==> config.mk <==
export PLATFORM = asap7
export DESIGN_NAME = counter_sec_flat
export DESIGN_NICKNAME = d
export VERILOG_FILES = /design/src/rtl/counter_sec_if.sv /design/src/rtl/counter_sec.sv /design/src/flat_wrapper.sv
export SDC_FILE = /design/constraint.sdc
export NUM_CORES = 1
export LEC_CHECK = 0
export ABC_CLOCK_PERIOD_IN_PS = 260
export BUFFER_PORTS_ARGS = -buffer_cell BUFx2_ASAP7_75t_R
export CORE_MARGIN = 2
export CORE_UTILIZATION = 60
export CORNER = BC
export DETAILED_ROUTE_END_ITERATION = 10
export PLACE_DENSITY = 0.81
export SLEW_MARGIN = 20
export SYNTH_ARGS = -nofsm -noshare
export SYNTH_HDL_FRONTEND = slang
export SYNTH_SLANG_ARGS = --single-unit
==> constraint.sdc <==
# times in ps, capacitances in fF
create_clock -name clk_50MHz -period 260 [get_ports clk_50MHz]
set_clock_uncertainty 10 [all_clocks]
set_input_delay 13 -clock clk_50MHz [delete_from_list [all_inputs] [get_ports clk_50MHz]]
set_output_delay 13 -clock clk_50MHz [all_outputs]
set_load 10 [all_outputs]
==> src/rtl/counter_sec_if.sv <==
// ============================================================================
// counter_sec_if : control and status bundle of the seconds stage
// Revision 1.0 - initial release
// ============================================================================
`default_nettype none
`timescale 1ns/1ps

interface counter_sec_if;
  logic       run;
  logic       clr_sec;
  logic       adj_min_n;
  logic [5:0] rst_numb_sec;
  logic       tick_1Hz;
  logic [5:0] out_sec;
  logic       inc_min;

  modport master (
    output run, clr_sec, adj_min_n, rst_numb_sec,
    input  tick_1Hz, out_sec, inc_min
  );

  modport slave (
    input  run, clr_sec, adj_min_n, rst_numb_sec,
    output tick_1Hz, out_sec, inc_min
  );
endinterface

`default_nettype wire

==> src/rtl/counter_sec.sv <==
// ============================================================================
// counter_sec : 1 Hz prescaler, seconds counter and inc_min pulse generator.
// Optional button debouncer enabled by defining ADJ_DEBOUNCE_EN.
// Revision 1.0 - initial release
// ============================================================================
`default_nettype none
`timescale 1ns/1ps

module counter_sec #(
  parameter int CLK_FREQ   = 50_000_000,
  parameter int PULSE_W    = 4,
  parameter int DEB_CYCLES = 1_000_000
) (
  input  logic          clk_50MHz,
  input  logic          rst_n,
  counter_sec_if.slave  bus
);

  localparam int PRESC_W = (CLK_FREQ > 2) ? $clog2(CLK_FREQ) : 1;
  localparam logic [PRESC_W-1:0] PRESC_TC  = PRESC_W'(CLK_FREQ - 1);
  localparam logic [PRESC_W-1:0] PRESC_PRE = PRESC_W'(CLK_FREQ - 2);
  localparam int PCNT_W = (PULSE_W > 2) ? $clog2(PULSE_W) : 1;
  localparam logic [PCNT_W-1:0] PCNT_LAST = PCNT_W'(PULSE_W - 1);

  typedef enum logic [1:0] {
    S_IDLE = 2'd0,
    S_HIGH = 2'd1,
    S_LOW  = 2'd2
  } state_t;

  logic [PRESC_W-1:0] presc_q, presc_d;
  logic               tick_q, tick_d;
  logic [5:0]         sec_q, sec_d;
  logic               sec_req_q, sec_req_d;
  logic               sync1_q, sync1_d;
  logic               sync2_q, sync2_d;
  logic               btn_prev_q, btn_prev_d;
  logic               adj_req_q, adj_req_d;
  logic [1:0]         pend_q, pend_d;
  state_t             state_q, state_d;
  logic [PCNT_W-1:0]  pcnt_q, pcnt_d;
  logic               inc_q, inc_d;
  logic               btn_lvl;
  logic               start_pulse;
  logic [2:0]         pend_sum;

  // Tick is registered one cycle ahead so it is high while the prescaler sits at terminal count.
  always_comb begin
    presc_d   = presc_q;
    tick_d    = 1'b0;
    sec_d     = sec_q;
    sec_req_d = 1'b0;
    if (bus.clr_sec) begin
      presc_d = '0;
      sec_d   = '0;
    end else begin
      if (bus.run) begin
        presc_d = (presc_q == PRESC_TC) ? '0 : presc_q + 1'b1;
        tick_d  = (presc_q == PRESC_PRE);
      end
      if (tick_q) begin
        if (sec_q >= bus.rst_numb_sec) begin
          sec_d     = '0;
          sec_req_d = 1'b1;
        end else begin
          sec_d = sec_q + 6'd1;
        end
      end
    end
  end

`ifdef ADJ_DEBOUNCE_EN
  localparam int DEB_W = (DEB_CYCLES > 2) ? $clog2(DEB_CYCLES) : 1;
  localparam logic [DEB_W-1:0] DEB_LAST = DEB_W'(DEB_CYCLES - 1);

  logic             deb_q, deb_d;
  logic [DEB_W-1:0] deb_cnt_q, deb_cnt_d;

  always_comb begin
    deb_d     = deb_q;
    deb_cnt_d = '0;
    if (sync2_q != deb_q) begin
      if (deb_cnt_q == DEB_LAST) begin
        deb_d = sync2_q;
      end else begin
        deb_cnt_d = deb_cnt_q + 1'b1;
      end
    end
  end

  always_ff @(posedge clk_50MHz or negedge rst_n) begin
    if (!rst_n) begin
      deb_q     <= 1'b1;
      deb_cnt_q <= '0;
    end else begin
      deb_q     <= deb_d;
      deb_cnt_q <= deb_cnt_d;
    end
  end

  assign btn_lvl = deb_q;
`else
  assign btn_lvl = sync2_q;
`endif

  always_comb begin
    sync1_d    = bus.adj_min_n;
    sync2_d    = sync1_q;
    btn_prev_d = btn_lvl;
    adj_req_d  = btn_prev_q & ~btn_lvl;
  end

  always_comb begin
    state_d     = state_q;
    pcnt_d      = pcnt_q;
    start_pulse = 1'b0;
    case (state_q)
      S_IDLE: begin
        if ((pend_q != 2'd0) || sec_req_q || adj_req_q) begin
          state_d     = S_HIGH;
          pcnt_d      = '0;
          start_pulse = 1'b1;
        end
      end
      S_HIGH: begin
        if (pcnt_q == PCNT_LAST) begin
          state_d = S_LOW;
          pcnt_d  = '0;
        end else begin
          pcnt_d = pcnt_q + 1'b1;
        end
      end
      S_LOW: begin
        if (pcnt_q == PCNT_LAST) begin
          state_d = S_IDLE;
          pcnt_d  = '0;
        end else begin
          pcnt_d = pcnt_q + 1'b1;
        end
      end
      default: begin
        state_d = S_IDLE;
        pcnt_d  = '0;
      end
    endcase
    inc_d = (state_d == S_HIGH);
  end

  // A leave from IDLE always has at least one request behind it, so the subtract cannot underflow.
  always_comb begin
    pend_sum = {1'b0, pend_q} + {2'b00, sec_req_q} + {2'b00, adj_req_q}
             - {2'b00, start_pulse};
    pend_d   = (pend_sum > 3'd3) ? 2'd3 : pend_sum[1:0];
  end

  always_ff @(posedge clk_50MHz or negedge rst_n) begin
    if (!rst_n) begin
      presc_q    <= '0;
      tick_q     <= 1'b0;
      sec_q      <= '0;
      sec_req_q  <= 1'b0;
      sync1_q    <= 1'b1;
      sync2_q    <= 1'b1;
      btn_prev_q <= 1'b1;
      adj_req_q  <= 1'b0;
      pend_q     <= 2'd0;
      state_q    <= S_IDLE;
      pcnt_q     <= '0;
      inc_q      <= 1'b0;
    end else begin
      presc_q    <= presc_d;
      tick_q     <= tick_d;
      sec_q      <= sec_d;
      sec_req_q  <= sec_req_d;
      sync1_q    <= sync1_d;
      sync2_q    <= sync2_d;
      btn_prev_q <= btn_prev_d;
      adj_req_q  <= adj_req_d;
      pend_q     <= pend_d;
      state_q    <= state_d;
      pcnt_q     <= pcnt_d;
      inc_q      <= inc_d;
    end
  end

  assign bus.tick_1Hz = tick_q;
  assign bus.out_sec  = sec_q;
  assign bus.inc_min  = inc_q;

endmodule

`default_nettype wire

==> src/flat_wrapper.sv <==
// flat-port wrapper written by rule: the top's interface ports become plain ports
module counter_sec_flat 
#(
  parameter int CLK_FREQ   = 50_000_000,
  parameter int PULSE_W    = 4,
  parameter int DEB_CYCLES = 1_000_000
)
  (clk_50MHz, rst_n, bus_run, bus_clr_sec, bus_adj_min_n, bus_rst_numb_sec, bus_tick_1Hz, bus_out_sec, bus_inc_min);
  counter_sec_if bus_i ();
  input  logic clk_50MHz;
  input  logic rst_n;
  input wire logic [$bits(bus_i.run)-1:0] bus_run;
  input wire logic [$bits(bus_i.clr_sec)-1:0] bus_clr_sec;
  input wire logic [$bits(bus_i.adj_min_n)-1:0] bus_adj_min_n;
  input wire logic [$bits(bus_i.rst_numb_sec)-1:0] bus_rst_numb_sec;
  output wire logic [$bits(bus_i.tick_1Hz)-1:0] bus_tick_1Hz;
  output wire logic [$bits(bus_i.out_sec)-1:0] bus_out_sec;
  output wire logic [$bits(bus_i.inc_min)-1:0] bus_inc_min;
  assign bus_i.run = bus_run;
  assign bus_i.clr_sec = bus_clr_sec;
  assign bus_i.adj_min_n = bus_adj_min_n;
  assign bus_i.rst_numb_sec = bus_rst_numb_sec;
  assign bus_tick_1Hz = bus_i.tick_1Hz;
  assign bus_out_sec = bus_i.out_sec;
  assign bus_inc_min = bus_i.inc_min;
  counter_sec #(.CLK_FREQ(CLK_FREQ), .PULSE_W(PULSE_W), .DEB_CYCLES(DEB_CYCLES)) u_core (.clk_50MHz(clk_50MHz), .rst_n(rst_n), .bus(bus_i));
endmodule
==> flow_summary.toml, run 1 <==
[worst_setup_path]
arrival_ps = 267
critPathKind = "flip-flop to flip-flop"
start_kind = "flip-flop"
crit_path_end_kind = "flip-flop"
rrSetupSlack_ps = 13
worst-r2r-cell-count = 5
path_max_fanout = 8
required_ps = 280

[sta]
fmax_ghz = 4.06
finalCritPeriodShare_pct = 94.8
hold_viol = 0
layout_min_cycle_time_ps = 247
worst_pin_slew_ps = 102
setup_slack_ps = 13.5
tns_ps = 0
relSlewSlack_pct = 68.0
setup_violations = 0
slew_violations = 0
rsz0062_at_grt = "no"

[die]
chipWidth_um = 11.8
io_pins = 19
fp-row-count = 28
die_h_um = 11.8
die_area_um2 = 139
start_util_pct = 62.3
core-area_um2 = 58.4

[finish]
antenna_cells = 0
drive_gt1_share_pct = 31.5
fin_nets = 332
multi_input_area_um2 = 17.7
register_area_um2 = 16.7
n_fill_cell = 315
syn2layout_area_growth_pct = 17.3
layoutNonFillerInstCount = 377
finish.utilization_pct = 73.1

[synth]
synthTopCellsByArea = "DFFASRHQNx1 (46%), XOR2x2 (7.9%), OR3x1 (4.8%)"
synthFlopType = "DFFASRHQNx1"
syn_area_um2 = 36.4
yosysUniqueCellTypes = 33
yosys_warnings = 1
synthCells = 241
syn_area_per_cell_um2 = 0.151
synth_top_area_share_pct = 45.8
ys_seq_area_share_pct = 45.8
synth-seq-cells = 44
yosys.area.top_type = "DFFASRHQNx1"
async_flop_share_pct = 100

[cts]
cts_setup_buffers = 0
root_buffer = "BUFx2"
cts_buffers = 5
clock_latency_ps = 42
cts_buffer_depth = 2
clock-sinks = 44
cts_tree = "built"
cts_max_level = 2
clk_pin_slew_ps = 32

[route]
first_pass_iters = 4
drt-wirelength-per-cell_um = 1.56
viasPerCell = 6.37
vias = 2402
ant_nets = 0
routed_wl_um = 588
drtIter0Drc = 101
drc_errors = 0

[grt]
grt_usage_pct = 5.35
grt.m2_usage_pct = 11.6
global_route.usage.m3_pct = 11.6
grt_max_degree = 34
grt_pass1_vias = 2285
grt_pass1_wl_um = 998
use_m4_pct = 1.30
busiest_layer = "M2"
overflow = 0

[pwr]
powerDensity_nw_per_um2 = 11900
power.leakage_uw = 0.0200
vdd_ir_drop_max_v = 0.00281

[outcome]
status = "completed"

[placed_design]
gp_congestion = 0.537
dp_hpwl_um = 439
pre_cts_slack_ps = 19.8
portBuffers = 18
place_inst = 354

[min_path]
hp-class = "input port to flip-flop"
whs_path_depth = 4

[job]
drv_cap = 0
[critical path, cell delays in order, from the launching register on]
cell         delay [ps]
DFFASRHQNx1          53
OR5x1                48
OR4x1                49
OR4x1                33
XOR2x2               26
AND2x4               13
[metal layers]
metal  vias to the layer above  wire length (um)
M5                           0                19
M7                           -                 0
M3                         115               316
M1                         930                 -
M6                           0                 0
M4                          20                42
M2                        1337               209
[cell usage in the layout (no fill, tap or decap), drive strengths merged, types with 3 or more instances in the layout]
master,netlist,layout
OA211,3,3
OR2,7,7
OA21,3,3
AOI21,4,4
OAI21,7,7
NOR3,3,3
NOR2,9,9
OR3,20,20
OR5,5,5
OAI22,4,4
DFFASRHQN,44,44
AND3,19,19
INV,26,29
TIEHI,1,44
NAND2,12,12
AND2,16,16
XOR2,18,18
BUF,11,45
OR4,11,11
AND4,3,3
[synth_stat cells (2+ instances only)]
library cell / number
AND4x1: 3
NOR3x1: 3
OR3x1: 20
OA21x2: 3
OA31x2: 2
OR2x2: 7
AO21x1: 2
AND3x1: 19
AOI21x1: 4
AND2x2: 13
OR5x1: 5
OA211x2: 3
AND5x1: 2
BUFx2: 10
NAND2x1: 12
NOR2x1: 9
AND2x4: 3
OAI22x1: 4
INVx1: 26
XOR2x2: 18
OAI21x1: 7
MAJx2: 2
DFFASRHQNx1: 44
OR4x1: 11
[final timing paths]
path	from	endpoint
worst min register to register	u_core.btn_lvl	u_core.btn_prev_q
worst min-delay path	bus_clr_sec	u_core.bus.out_sec[1]
min in group asynchronous	rst_n	u_core.presc_q[22]
worst max register to register	u_core.presc_q[7]	u_core.presc_q[23]
worst max-delay path	u_core.presc_q[7]	u_core.presc_q[23]
max in group asynchronous	rst_n	u_core.presc_q[19]
[final cells by class]
type	instances	share of cell area, %
clock buffer	5	0.854
clock inverter	3	0.615
inverter	26	2.66
multi-input combinational	159	41.4
sequential	44	39.1
tap	56	3.83
tie	44	4.51
timing repair buffer	40	7.07
[flip-flops by register name (all words and copies together) (netlist names)]
signal,flops
u_core.adj_req_q,1
u_core.btn_lvl,1
u_core.btn_prev_q,1
u_core.bus.inc_min,1
u_core.bus.out_sec,6
u_core.bus.tick_1Hz,1
u_core.pcnt_q,2
u_core.pend_q,2
u_core.presc_q,26
u_core.sec_req_q,1
u_core.state_q,1
u_core.sync1_q,1
[what timing repair did]
item                                   CTS  global route
endpoints found under the hold margin   53             0
hold buffers                            15             0
gates resized for setup                  0             0
[power by group]
| part | switching [uW] | internal [uW] | total [uW] |
|---|---|---|---|
| Combinational | 84.1 | 76.9 | 161 |
| Clock | 90.6 | 34.7 | 125 |
| Sequential | 28.4 | 192 | 221 |
| Total | 203 | 304 | 507 |
[logic make-up (layout without fill, tap and decap cells)]
kind of cell	count (synthesis)	count (layout)	synth area share [%]
AO/OA/AOI/OAI	29	29	10.5
XOR/XNOR	20	20	8.85
adder cells (fa/ha/maj)	3	3	1.28
buffers and inverters	37	74	5.53
flip-flops	44	44	45.8
other	1	44	0.120
AND/OR/NAND/NOR	107	107	27.9
[through the flow]
stage | total power [uW] | hold slack (ps) | cell area (um^2)
after floorplan | 359 | -22.8 | 38.3
after global placement | 379 | 4.06 | 41.0
after detailed placement | 382 | 4.16 | 41.0
after CTS | 507 | 3.50 | 42.7
after global routing | 525 | 2.32 | 42.7
final | 507 | 4.52 | 42.7
Power figures use the tool's default switching activity.
==> inputs of run 2 (changes only) <==
--- a/config.mk
+++ b/config.mk
@@ -8,10 +8,10 @@
 export ABC_CLOCK_PERIOD_IN_PS = 260
 export BUFFER_PORTS_ARGS = -buffer_cell BUFx2_ASAP7_75t_R
 export CORE_MARGIN = 2
-export CORE_UTILIZATION = 60
+export CORE_UTILIZATION = 57
 export CORNER = BC
 export DETAILED_ROUTE_END_ITERATION = 10
-export PLACE_DENSITY = 0.81
+export PLACE_DENSITY = 0.78
 export SLEW_MARGIN = 20
 export SYNTH_ARGS = -nofsm -noshare
 export SYNTH_HDL_FRONTEND = slang
==> flow_summary.toml, run 2 (same netlist as run 1, synthesis figures left out) <==
[outcome]
status = "completed"

[worst_setup_path]
required_ps = 279
crit_path_top_delay_cell = "DFFASRHQNx1"
rrSetupSlack_ps = 20
worst-r2r-cell-count = 5
path_delay_family = "simple AND/OR/NAND/NOR gates"
crit_chain = "OR5x1 -> OR4x1 -> OR4x1 -> XOR2x2 -> AND2x4"
arrival_ps = 259
start_kind = "flip-flop"
crit_path_end_kind = "flip-flop"
r2r_end = "u_core.presc_q[23]"
path_max_fanout = 6
worstSetupPathDepth = 5
crit_path_frequent_cell = "OR4x1"
crit-reg2reg-launch = "u_core.presc_q[7]"
worstSetupStartpoint = "u_core.presc_q[7]"
critPathKind = "flip-flop to flip-flop"
max_stage_delay_ps = 53
crit_end = "u_core.presc_q[23]"
cp_num_buf_inv = 0

[die]
io_pins = 19
core-area_um2 = 62.2
fp-row-count = 29
chipWidth_um = 12.0
die_area_um2 = 144
die_h_um = 12.0
start_util_pct = 58.6

[cts]
root_buffer = "BUFx2"
cts_setup_buffers = 0
clk_pin_slew_ps = 30
cts_resized = 0
cts_buffer_depth = 2
clock-sinks = 44
cts_max_level = 2
cts_tree = "built"
cts_buffers = 5
clock_latency_ps = 41

[route]
routed_wl_um = 583
wl_m2_um = 238
wl_m4_um = 32
drt-wirelength-per-cell_um = 1.54
ant_nets = 0
drc_errors = 0
first_pass_iters = 2
viasPerCell = 6.31
wl_m3_um = 298
drtIter0Drc = 51
vias = 2386
highest_layer = "M5"

[finish]
register_area_um2 = 16.7
largest-register = "u_core.presc_q"
design_area_um2 = 42.8
finish.utilization_pct = 68.9
multi_input_area_um2 = 17.7
syn2layout_area_growth_pct = 17.6
largest_reg_flops = 26
n_fill_cell = 342
fin_nets = 331
mostFrequentLayoutCells = "DFFASRHQNx1 (44), TIEHIx1 (44), BUFx2 (36)"
antenna_cells = 0
drive_gt1_share_pct = 31.3

[grt]
grt_usage_pct = 4.90
grt_pass1_vias = 2171
grt_max_degree = 44
grt_pass1_wl_um = 966
overflow = 0

[sta]
rsz0062_at_grt = "no"
setup_violations = 0
hold_viol = 0
layout_min_cycle_time_ps = 240
slew_violations = 0
finalCritPeriodShare_pct = 92.2
worst_pin_slew_ps = 143
setup_slack_ps = 20.4
tns_ps = 0
fmax_ghz = 4.17
relSlewSlack_pct = 55.5

[placed_design]
gp_congestion = 0.532
dp_hpwl_um = 427
pre_cts_slack_ps = 26.2
portBuffers = 18
dpl_cell_area_um2 = 41.1

[pwr]
powerDensity_nw_per_um2 = 12200
power.leakage_uw = 0.0202
vdd_ir_drop_max_v = 0.00296

[min_path]
hp-class = "input port to flip-flop"

[job]
drv_cap = 0
[run 2: changes by cell type in the layout (fill, tap and decap cells not counted)]
| cell | previous run | this run |
|---|---|---|
| BUFx12 | 0 | 1 |
| BUFx2 | 38 | 36 |
| BUFx3 | 7 | 8 |
| INVx5 | 1 | 0 |
[run 2: layout make-up]
type                            instances  area share [%]
Clock buffer                            6            1.40
Clock inverter                          2           0.375
Inverter                               26            2.66
Multi-Input combinational cell        159            41.2
Sequential cell                        44            39.0
Tap cell                               58            3.95
Tie cell                               44            4.50
Timing Repair Buffer                   39            6.91
[run 2: how the worst min path moves through the flow]
| stage | depth (start not counted) | startpoint | slack (ps) | to |
|---|---|---|---|---|
| after floorplan | 0 | rst_n | -23 | u_core.btn_lvl |
| after global placement | 1 | bus_adj_min_n | 4 | u_core.sync1_q |
| after detailed placement | 1 | bus_adj_min_n | 4 | u_core.sync1_q |
| after CTS | 4 | bus_run | 1 | u_core.presc_q[22] |
| after global routing | 4 | bus_clr_sec | 1 | u_core.bus.out_sec[1] |
| final | 4 | bus_clr_sec | 2 | u_core.bus.out_sec[1] |
[run 2: report_power, final]
part           leakage (uW)  internal [uW]  switching (uW)
clock              0.000560           57.2            86.5
combinational        0.0151           76.2            83.6
sequential          0.00457            192            28.4
[run 2: worst register-to-register path: stages, from the launching register on]
cell and delay [ps]:
DFFASRHQNx1 53, OR5x1 49, OR4x1 44, OR4x1 33, XOR2x2 26, AND2x4 13
[run 2: metrics by stage]
step                hold WS (ps)  instances  total power [uW]
floorplan                  -22.8        284               359
global placement            4.20        357               379
detailed placement          4.18        357               381
CTS                         1.00        378               525
global route                1.01        378               542
finish                      1.92        378               524
[run 2: layer usage]
layer	vias up	GRT usage, %
M6	0	0
M7	-	0
M4	13	1.24
M3	96	10.4
M1	928	-
M5	0	1.22
M2	1349	10.8
[run 2: what timing repair did]
action | CTS | global route
hold buffers | 13 | 0
endpoints found under the hold margin | 53 | 0
endpoints found under the setup margin | 0 | 0
==> inputs of run 3 (changes only) <==
--- a/config.mk
+++ b/config.mk
@@ -7,12 +7,12 @@
 export LEC_CHECK = 0
 export ABC_CLOCK_PERIOD_IN_PS = 260
 export BUFFER_PORTS_ARGS = -buffer_cell BUFx2_ASAP7_75t_R
+export CORE_ASPECT_RATIO = 1.75
 export CORE_MARGIN = 2
 export CORE_UTILIZATION = 57
 export CORNER = BC
 export DETAILED_ROUTE_END_ITERATION = 10
 export PLACE_DENSITY = 0.78
-export SLEW_MARGIN = 20
 export SYNTH_ARGS = -nofsm -noshare
 export SYNTH_HDL_FRONTEND = slang
 export SYNTH_SLANG_ARGS = --single-unit
==> flow_summary.toml, run 3 (same netlist as run 1, synthesis figures left out) <==
[finish]
mostFrequentLayoutCells = "DFFASRHQNx1 (44), TIEHIx1 (44), BUFx2 (38)"
drive_gt1_share_pct = 31.9
largest_reg_flops = 26
syn2layout_area_growth_pct = 19.6
fin_nets = 334
n_fill_cell = 324
antenna_cells = 0
largest-register = "u_core.presc_q"

[die]
io_pins = 19
core-area_um2 = 60.9
die_h_um = 14.6
fp-row-count = 38
die_area_um2 = 146
chipWidth_um = 10.0
start_util_pct = 59.7

[worst_setup_path]
path_max_fanout = 6
crit_path_end_kind = "flip-flop"
worst-r2r-cell-count = 5
critPathKind = "flip-flop to flip-flop"
required_ps = 279
worstSetupStartpoint = "u_core.presc_q[7]"
arrival_ps = 258
start_kind = "flip-flop"
crit_end = "u_core.presc_q[16]"
crit-reg2reg-launch = "u_core.presc_q[7]"
rrSetupSlack_ps = 20
r2r_end = "u_core.presc_q[16]"

[route]
drt-wirelength-per-cell_um = 1.54
drc_errors = 0
ant_nets = 0
vias = 2375
drtIter0Drc = 54
first_pass_iters = 3
viasPerCell = 5.95
routed_wl_um = 616

[pwr]
power.leakage_uw = 0.0203
powerDensity_nw_per_um2 = 11900
vdd_ir_drop_max_v = 0.00323
p_total_uw = 516

[cts]
clock_latency_ps = 41
cts_buffers = 5
clock-sinks = 44
root_buffer = "BUFx2"
cts_tree = "built"
cts_buffer_depth = 2
cts_resized = 0
cts_max_level = 2
cts_setup_buffers = 0
clk_pin_slew_ps = 31

[grt]
grt_pass1_vias = 2356
grt_pass1_wl_um = 1060
overflow = 0
grt_usage_pct = 5.58
grt_max_degree = 27

[sta]
layout_min_cycle_time_ps = 240
relSlewSlack_pct = 70.5
fmax_ghz = 4.17
worst_pin_slew_ps = 94.5
finalCritPeriodShare_pct = 92.1
slew_violations = 0
rsz0062_at_grt = "no"
fin_hold_ws_ps = 2.06
tns_ps = 0
setup_violations = 0
hold_viol = 0

[placed_design]
portBuffers = 18
gp_congestion = 0.523
dp_hpwl_um = 478

[job]
drv_cap = 0

[min_path]
hp-class = "input port to flip-flop"

[outcome]
status = "completed"
-- run 3: cell types whose count changed in the layout (fill, tap and decap cells not counted) --
cell / before / now
BUFx3: 8 / 9
BUFx2: 36 / 38
BUFx8: 0 / 1
BUFx12: 1 / 0
INVx4: 1 / 0
INVx5: 0 / 1
-- run 3: cell type report --
cell class	instances	area, um^2	area share [%]
repair buffers	42	3.19	7.34
multi-input cells	159	17.7	40.6
well taps	76	2.22	5.09
clock buffers	6	0.539	1.24
clock inverters	2	0.175	0.402
inverters	26	1.14	2.61
flip-flops and latches	44	16.7	38.3
tie cells	44	1.92	4.42
-- run 3: power by group --
part	leakage (uW)	internal, uW	switching [uW]	total [uW]
combinational	0.0152	77.0	84.2	161
sequential	0.00457	192	28.0	220
clock	0.000500	49.1	85.5	135
-- run 3: through the flow --
| step | util, % | cells | area (um^2) | worst slack, ps |
|---|---|---|---|---|
| 4_1_cts | 71.3 | 398 | 43.4 | 22.0 |
| 6_report | 71.4 | 399 | 43.5 | 20.5 |
| 5_1_grt | 71.4 | 399 | 43.5 | 17.8 |
| 3_5_place_dp | 68.4 | 376 | 41.7 | 26.8 |
| 3_3_place_gp | 68.4 | 376 | 41.7 | 28.3 |
| 2_1_floorplan | - | 284 | 38.3 | 26.4 |
-- run 3: worst min-delay path by stage --
stage | start | to | slack, ps | depth (start not counted)
global placement | bus_adj_min_n | u_core.sync1_q | 4 | 1
global route | bus_run | u_core.presc_q[22] | 0.3 | 4
floorplan | rst_n | u_core.btn_lvl | -23 | 0
finish | bus_run | u_core.presc_q[22] | 2 | 4
detailed placement | bus_adj_min_n | u_core.sync1_q | 4 | 1
CTS | bus_run | u_core.presc_q[22] | 0.6 | 4
-- run 3: what timing repair did --
action                                  CTS  global route
endpoints found under the setup margin    0             0
hold buffers                             14             1
hold endpoints to repair                 38             1
-- run 3: routing by layer --
layer,up-vias,wire (um),GRT usage [%]
M2,1320,187,9.74
M4,14,38,1.45
M5,0,20,1.96
M6,0,0,0
M1,935,-,-
M3,106,369,13.6
M7,-,0,0
-- run 3: critical path: stages (launching register included) --
cell	delay (ps)
DFFASRHQNx1	53
OR5x1	49
OR4x1	39
OR5x1	36
XOR2x2	26
AND2x4	13
